**src/rtl/cms_trace_packetizer.sv**
```systemverilog
// Trace packetizer: captures committed {instr, pc} pairs into a FWFT FIFO and streams them on AXI-Stream.
// Optional macro CMS_TIMESTAMP_EN adds a free-running 32-bit capture timestamp to every packet.
module cms_trace_packetizer #(
  parameter int XLEN = 64,
`ifdef CMS_TIMESTAMP_EN
  parameter int AXI_DATA_WIDTH = XLEN + 64,
`else
  parameter int AXI_DATA_WIDTH = XLEN + 32,
`endif
  parameter int FIFO_DEPTH = 16,
  parameter int CTRL_ADDR_WIDTH = 8,
  parameter int CTRL_DATA_WIDTH = 64,
  parameter int CTRL_WRITE_ENABLE_POSEDGE_TRIGGERED = 0
) (
  input  logic                               clk,
  input  logic                               rst,
  input  logic [31:0]                        instr,
  input  logic [XLEN-1:0]                    pc,
  input  logic                               pc_valid,
  output logic                               M_AXIS_tvalid,
  input  logic                               M_AXIS_tready,
  output logic [AXI_DATA_WIDTH-1:0]          M_AXIS_tdata,
  output logic                               M_AXIS_tlast,
  input  logic [CTRL_ADDR_WIDTH-1:0]         ctrl_addr,
  input  logic [CTRL_DATA_WIDTH-1:0]         ctrl_wdata,
  input  logic                               ctrl_write_enable,
  output logic [31:0]                        overflow_count,
  output logic [$clog2(FIFO_DEPTH):0]        fifo_level
);

`ifdef CMS_TIMESTAMP_EN
  localparam int PKT_W = XLEN + 64;
`else
  localparam int PKT_W = XLEN + 32;
`endif
  localparam int PTR_W = $clog2(FIFO_DEPTH);
  localparam int LVL_W = PTR_W + 1;

  localparam logic [1:0] ST_DISABLED   = 2'd0;
  localparam logic [1:0] ST_WAIT_START = 2'd1;
  localparam logic [1:0] ST_CAPTURING  = 2'd2;
  localparam logic [1:0] ST_DRAINING   = 2'd3;

  localparam logic [CTRL_ADDR_WIDTH-1:0] ADDR_CTRL     = CTRL_ADDR_WIDTH'(8'h00);
  localparam logic [CTRL_ADDR_WIDTH-1:0] ADDR_INTERVAL = CTRL_ADDR_WIDTH'(8'h01);
  localparam logic [CTRL_ADDR_WIDTH-1:0] ADDR_START    = CTRL_ADDR_WIDTH'(8'h02);
  localparam logic [CTRL_ADDR_WIDTH-1:0] ADDR_STOP     = CTRL_ADDR_WIDTH'(8'h03);
  localparam logic [CTRL_ADDR_WIDTH-1:0] ADDR_OVF_CLR  = CTRL_ADDR_WIDTH'(8'h04);

  if (AXI_DATA_WIDTH < PKT_W) begin : g_width_check
    $error("cms_trace_packetizer: AXI_DATA_WIDTH smaller than packet width");
  end

  function automatic logic is_cf(input logic [6:0] opcode);
    case (opcode)
      7'b1101111, 7'b1100111, 7'b1100011: is_cf = 1'b1;
      default:                            is_cf = 1'b0;
    endcase
  endfunction

  logic                   enable_r, drop_wfi_r, cf_only_r, use_trigger_r, we_d_r;
  logic [31:0]            tlast_interval_r, push_cnt_r, overflow_r;
  logic [XLEN-1:0]        start_pc_r, stop_pc_r;
  logic [1:0]             state_r, state_nxt_s;
  logic [PKT_W-1:0]       mem_r [FIFO_DEPTH];
  logic                   last_r [FIFO_DEPTH];
  logic [PTR_W-1:0]       wr_ptr_r, rd_ptr_r;
  logic [LVL_W-1:0]       level_r;
  logic                   wr_s, eligible_s, capture_s, stop_s, pop_s, full_s;
  logic                   push_ok_s, drop_s, interval_hit_s, enter_drain_s;
  logic [PKT_W-1:0]       pkt_s;

`ifdef CMS_TIMESTAMP_EN
  logic [31:0]            ts_r;

  // Free-running capture timestamp, wraps naturally
  always_ff @(posedge clk or posedge rst) begin
    if (rst) ts_r <= 32'd0;
    else     ts_r <= ts_r + 32'd1;
  end
  assign pkt_s = {ts_r, instr, pc};
`else
  assign pkt_s = {instr, pc};
`endif

  assign wr_s = ctrl_write_enable &
                ((CTRL_WRITE_ENABLE_POSEDGE_TRIGGERED != 0) ? ~we_d_r : 1'b1);
  assign eligible_s = pc_valid
                    & ~(drop_wfi_r & (instr == 32'h0000_0001))
                    & ~(cf_only_r & ~is_cf(instr[6:0]));

  assign full_s         = (level_r == LVL_W'(FIFO_DEPTH));
  assign pop_s          = M_AXIS_tvalid & M_AXIS_tready;
  assign push_ok_s      = capture_s & (~full_s | pop_s);
  assign drop_s         = capture_s & full_s & ~pop_s;
  assign interval_hit_s = (tlast_interval_r != 32'd0) && (push_cnt_r == tlast_interval_r - 32'd1);
  assign enter_drain_s  = (state_nxt_s == ST_DRAINING) && (state_r != ST_DRAINING);

  // Capture decision and next-state selection
  always_comb begin
    capture_s   = 1'b0;
    stop_s      = 1'b0;
    state_nxt_s = state_r;
    case (state_r)
      ST_DISABLED: begin
        if (enable_r) state_nxt_s = use_trigger_r ? ST_WAIT_START : ST_CAPTURING;
        else          state_nxt_s = ST_DISABLED;
      end
      ST_WAIT_START: begin
        if (!enable_r) begin
          state_nxt_s = ST_DRAINING;
        end else if (eligible_s && (pc == start_pc_r)) begin
          capture_s   = 1'b1;
          state_nxt_s = ST_CAPTURING;
        end else begin
          state_nxt_s = ST_WAIT_START;
        end
      end
      ST_CAPTURING: begin
        capture_s = eligible_s;
        stop_s    = eligible_s & use_trigger_r & (pc == stop_pc_r);
        if (stop_s || !enable_r) state_nxt_s = ST_DRAINING;
        else                     state_nxt_s = ST_CAPTURING;
      end
      ST_DRAINING: begin
        if (level_r != LVL_W'(1'b0)) state_nxt_s = ST_DRAINING;
        else if (!enable_r)          state_nxt_s = ST_DISABLED;
        else if (use_trigger_r)      state_nxt_s = ST_WAIT_START;
        else                         state_nxt_s = ST_CAPTURING;
      end
      default: state_nxt_s = ST_DISABLED;
    endcase
  end

  // Control register file and overflow counter; a clear beats a same-cycle drop
  always_ff @(posedge clk or posedge rst) begin
    if (rst) begin
      enable_r         <= 1'b0;
      drop_wfi_r       <= 1'b0;
      cf_only_r        <= 1'b0;
      use_trigger_r    <= 1'b0;
      we_d_r           <= 1'b0;
      tlast_interval_r <= 32'd0;
      start_pc_r       <= '0;
      stop_pc_r        <= '0;
      overflow_r       <= 32'd0;
    end else begin
      we_d_r <= ctrl_write_enable;
      if (wr_s) begin
        case (ctrl_addr)
          ADDR_CTRL: begin
            enable_r      <= ctrl_wdata[0];
            drop_wfi_r    <= ctrl_wdata[1];
            cf_only_r     <= ctrl_wdata[2];
            use_trigger_r <= ctrl_wdata[3];
          end
          ADDR_INTERVAL: tlast_interval_r <= 32'(ctrl_wdata);
          ADDR_START:    start_pc_r       <= XLEN'(ctrl_wdata);
          ADDR_STOP:     stop_pc_r        <= XLEN'(ctrl_wdata);
          default: begin
          end
        endcase
      end
      if (wr_s && (ctrl_addr == ADDR_OVF_CLR))            overflow_r <= 32'd0;
      else if (drop_s && (overflow_r != 32'hFFFF_FFFF))   overflow_r <= overflow_r + 32'd1;
    end
  end

  // FSM state and interval push counter
  always_ff @(posedge clk or posedge rst) begin
    if (rst) begin
      state_r    <= ST_DISABLED;
      push_cnt_r <= 32'd0;
    end else begin
      state_r <= state_nxt_s;
      if (enter_drain_s)  push_cnt_r <= 32'd0;
      else if (push_ok_s) push_cnt_r <= interval_hit_s ? 32'd0 : push_cnt_r + 32'd1;
    end
  end

  // FIFO storage, pointers and occupancy; reset discards contents at once
  always_ff @(posedge clk or posedge rst) begin
    if (rst) begin
      for (int i = 0; i < FIFO_DEPTH; i++) begin
        mem_r[i]  <= '0;
        last_r[i] <= 1'b0;
      end
      wr_ptr_r <= '0;
      rd_ptr_r <= '0;
      level_r  <= '0;
    end else begin
      if (push_ok_s) begin
        mem_r[wr_ptr_r]  <= pkt_s;
        last_r[wr_ptr_r] <= stop_s | interval_hit_s;
        wr_ptr_r         <= wr_ptr_r + PTR_W'(1'b1);
      end
      if (pop_s) rd_ptr_r <= rd_ptr_r + PTR_W'(1'b1);
      case ({push_ok_s, pop_s})
        2'b10:   level_r <= level_r + LVL_W'(1'b1);
        2'b01:   level_r <= level_r - LVL_W'(1'b1);
        default: level_r <= level_r;
      endcase
    end
  end

  assign M_AXIS_tvalid  = (level_r != LVL_W'(1'b0));
  assign M_AXIS_tdata   = AXI_DATA_WIDTH'(mem_r[rd_ptr_r]);
  assign M_AXIS_tlast   = M_AXIS_tvalid &
                          (last_r[rd_ptr_r] | ((state_r == ST_DRAINING) && (level_r == LVL_W'(1'b1))));
  assign overflow_count = overflow_r;
  assign fifo_level     = level_r;

endmodule

```
**config.mk**
```make
export PLATFORM = ihp-sg13g2
export DESIGN_NAME = cms_trace_packetizer
export DESIGN_NICKNAME = d
export VERILOG_FILES = /design/src/rtl/cms_trace_packetizer.sv
export SDC_FILE = /design/constraint.sdc
export NUM_CORES = 2
export LEC_CHECK = 0
export BUFFER_PORTS_ARGS = -buffer_cell sg13g2_buf_4
export CORE_MARGIN = 20
export CORE_UTILIZATION = 50
export CTS_CLUSTER_SIZE = 5
export DETAILED_ROUTE_END_ITERATION = 8
export PLACE_DENSITY_LB_ADDON = 0.12
export SLEW_MARGIN = 15
export SYNTH_ARGS = -nofsm -noshare
export SYNTH_HDL_FRONTEND = slang
export SYNTH_SLANG_ARGS = --single-unit
```
**constraint.sdc**
```tcl
create_clock -name clk -period 98.2 [get_ports clk]
set_clock_uncertainty 0.2 [all_clocks]
set_input_delay 19.64 -clock clk [delete_from_list [all_inputs] [get_ports clk]]
set_output_delay 19.64 -clock clk [all_outputs]
set_load 0.01 [all_outputs]
```
==> insert_results.sql <==
INSERT INTO impl_metrics (metric_group, metric, value, unit) VALUES
('grt', 'grt_max_degree', '17', ''),
('hold_path', 'min_from', 'mem_r[766]', ''),
('timing', 'fin_crit_sh', '24.57', '%'),
('layout', 'ff_latch_area', '0.08793', 'mm2'),
('hold_path', 'hold_depth', '2', ''),
('timing', 'finalHoldViolCount', '0', ''),
('yosys', 'synth_seq_area_share', '57.75', '%'),
('yosys', 'synth_comb_area_leader', 'multiplexers', ''),
('die', 'chip_width', '591.8', 'um'),
('power_and_ir_drop', 'vdd_drop_max', '0.4153', 'mV'),
('layout', 'number_of_fillers_in_the_final_layout', '13600', ''),
('timing', 'fin_crit', '24.12', 'ns'),
('timing', 'post-route-worst-setup-slack', '74.08', 'ns'),
('timing', 'maxSlewViolCount', '0', ''),
('detailed_routing', 'antenna_left', '0', ''),
('yosys', 'synth.distinct_cells', '33', ''),
('detailed_routing', 'number_of_iterations_in_the_first_detailed_routing_pass', '4', ''),
('worst_setup_path', 'regToRegSetupSlack', '93.89', 'ns'),
('yosys', 'yosys.area_share.xor_xnor', '1.716', '%'),
('worst_setup_path', 'r2r.worst_path.cells', '14', ''),
('layout', 'fraction_of_final_layout_cells_sized_beyond_drive_strength_1', '11.90', '%'),
('clocking', 'post_cts_hold_buffers', '0', ''),
('die', 'num_rows', '145', ''),
('power_and_ir_drop', 'power_per_cell_area', '13.04', 'mW/mm2'),
('die', 'tapcell.inserted', '0', ''),
('yosys', 'yosysTopAreaCell', 'dfrbpq_1', ''),
('die', 'ioPinCount', '308', ''),
('hold_path', 'min_delay_worst_endpoint', 'mem_r[766]', ''),
('die', 'coreArea', '0.3023', 'mm2'),
('clocking', 'cts_inserted_buffers', '440', ''),
('clocking', 'h-tree-depth', '6', ''),
('place', 'pre_cts_ws', '74.32', 'ns'),
('timing', 'drv_fanout', '1', ''),
('timing', 'max_clock_freq', '41.45', 'MHz'),
('layout', 'area_growth', '17.16', '%'),
('detailed_routing', 'drt_drc_violations_left', '0', ''),
('worst_setup_path', 'arr_time_crit_path', '4.28', 'ns'),
('yosys', 'synthSimpleGateAreaFrac', '3.182', '%'),
('outcome', 'failed_checks', 'max-fanout violations', ''),
('detailed_routing', 'detailedRoute.firstIterationViolations', '2128', ''),
('clocking', 'clkLatencyLatePin', '0.45', 'ns'),
('detailed_routing', 'totalWireLength', '321.7', 'mm'),
('layout', 'num_antenna_cells', '0', ''),
('outcome', 'status', 'complete, but fails checks', ''),
('clocking', 'postCtsSetupRepairBufs', '0', ''),
('detailed_routing', 'routed_wire_length_per_instance', '49.10', 'um'),
('power_and_ir_drop', 'power_leakage', '9344', 'nW'),
('timing', 'tightest_slew', '0.7650', 'ns'),
('worst_setup_path', 'worst_ep_required_time', '78.36', 'ns'),
('timing', 'grt_setup_unrepaired', 'false', ''),
('grt', 'overflow', '0', ''),
('die', 'initial_utilization', '50.37', '%'),
('yosys', 'synth_area', '0.1523', 'mm2'),
('worst_setup_path', 'critPathKind', 'register to output port', ''),
('yosys', 'ys_seq_elements', '1795', ''),
('yosys', 'synthTopCellsByArea', 'dfrbpq_1, mux2_1, mux4_1', ''),
('job', 'max-cap-violations', '0', ''),
('timing', 'max-slew-margin-rel', '69.49', '%'),
('worst_setup_path', 'r2r-start', 'start_pc_r[21]', ''),
('detailed_routing', 'route.vias.total', '48670', ''),
('clocking', 'clk_path_buf_depth', '4', ''),
('yosys', 'syn-num-nets', '5666', ''),
('hold_path', 'min_path_type', 'register to register', ''),
('grt', 'antenna_violations_before_repair', '1', ''),
('place', 'place.port_buffers', '307', ''),
('clocking', 'cts_tree', 'built', ''),
('grt', 'wire_length_of_the_first_global_routing_pass', '465.3', 'mm'),
('place', 'gp_routability_congestion', '0.5140', ''),
('yosys', 'synthesis.instances', '5493', ''),
('timing', 'setup_viol_count_final', '0', ''),
('worst_setup_path', 'end_kind', 'output port', '');
## power breakdown
group | total (mW) | switching, mW | internal (mW)
Sequential | 1.01 | 0.00658 | 1.00
Combinational | 0.349 | 0.119 | 0.228
Clock | 0.967 | 0.273 | 0.686
Total | 2.33 | 0.399 | 1.92
## Yosys cell counts, types with 4 or more instances
cell type     n
buf_2       134
buf_4       152
nand3_1      57
nand4_1      45
mux2_1     1675
nor4_2        7
a21oi_1      43
mux4_1      485
nand3b_1      7
a22oi_1      12
xor2_1      143
nor3_1       24
dfrbpq_1   1795
and2_1       26
a221oi_1      4
a21o_1        6
or2_1        11
xnor2_1      37
and3_1        8
inv_1        44
o21ai_1      95
nor4_1       58
buf_1       360
or3_1        31
nor2b_1      26
nand2_1      89
and4_1       15
or4_1        10
buf_8         7
nand2b_1     21
nor2_1       64
## placed cells by master, fill, tap and decap left out, types with 24 or more instances in the layout
cell and n:
inv_1 44, nand2_1 89, buf_4 307, nand3_1 57
buf_1 941, or3_1 31, xnor2_1 37, o21ai_1 95
nor3_1 24, nand4_1 45, a21oi_1 43, nor2_1 64
and2_1 26, buf_16 465, nor2b_1 26, xor2_1 143
mux2_1 1675, dfrbpq_1 1795, mux4_1 485, nor4_1 58
## final cells by class
cell class | instances | area share [%]
timing repair buffer | 1248 | 6.326
multi-input combinational | 3000 | 32.42
sequential | 1795 | 49.29
inverter | 44 | 0.1343
clock buffer | 465 | 11.82
## critical path, stage by stage, from the launching register on
cell,delay [ns]
dfrbpq_1,0.29
buf_1,0.29
buf_1,0.32
buf_1,0.27
buf_1,0.23
buf_1,0.36
buf_1,0.34
buf_1,0.32
buf_1,0.32
buf_1,0.42
mux4_1,0.34
mux4_1,0.21
buf_4,0.10
## metrics by stage
| step | instances | area [um2] | total power, mW |
|---|---|---|---|
| floorplan | 5493 | 152300 | 1.400 |
| global placement | 6087 | 157300 | 1.367 |
| detailed placement | 6087 | 157300 | 1.367 |
| CTS | 6552 | 178400 | 2.321 |
| global route | 6552 | 178400 | 2.363 |
| finish | 6552 | 178400 | 2.326 |
## layer usage
metal / wire length, um / global-route usage [%] / vias to the layer above
Metal1: - / - / 24240
Metal2: 165900 / 26.65 / 24000
Metal3: 152500 / 19.93 / 417
Metal4: 3248 / 0.07818 / 8
Metal5: 71 / 0 / -
## registers in the layout (all words and copies together), names as in the netlist
register          count
stop_pc_r            64
start_pc_r           64
drop_wfi_r            1
enable_r              1
use_trigger_r         1
push_cnt_r           32
state_r               2
mem_r              1536
overflow_count       32
tlast_interval_r     32
fifo_level            5
last_r               16
wr_ptr_r              4
cf_only_r             1
rd_ptr_r              4
## logic make-up after synthesis
logic type	count (synthesis)
multiplexers	2160
flip-flops	1795
buffers and inverters	698
AND/OR/NAND/NOR	500
XOR/XNOR	180
AO/OA/AOI/OAI	160
## worst max-delay path by stage
stage / from / end / slack [ns] / cells after the start
floorplan: rst / cf_only_r / 48.14 / 1
global placement: instr[16] / push_cnt_r[22] / 74.36 / 13
detailed placement: pc[53] / mem_r[1233] / 74.32 / 15
CTS: rd_ptr_r[0] / M_AXIS_tdata[12] / 73.88 / 12
global route: rd_ptr_r[0] / M_AXIS_tdata[12] / 73.67 / 12
finish: rd_ptr_r[0] / M_AXIS_tdata[12] / 74.08 / 12
Power figures use the tool's default switching activity.
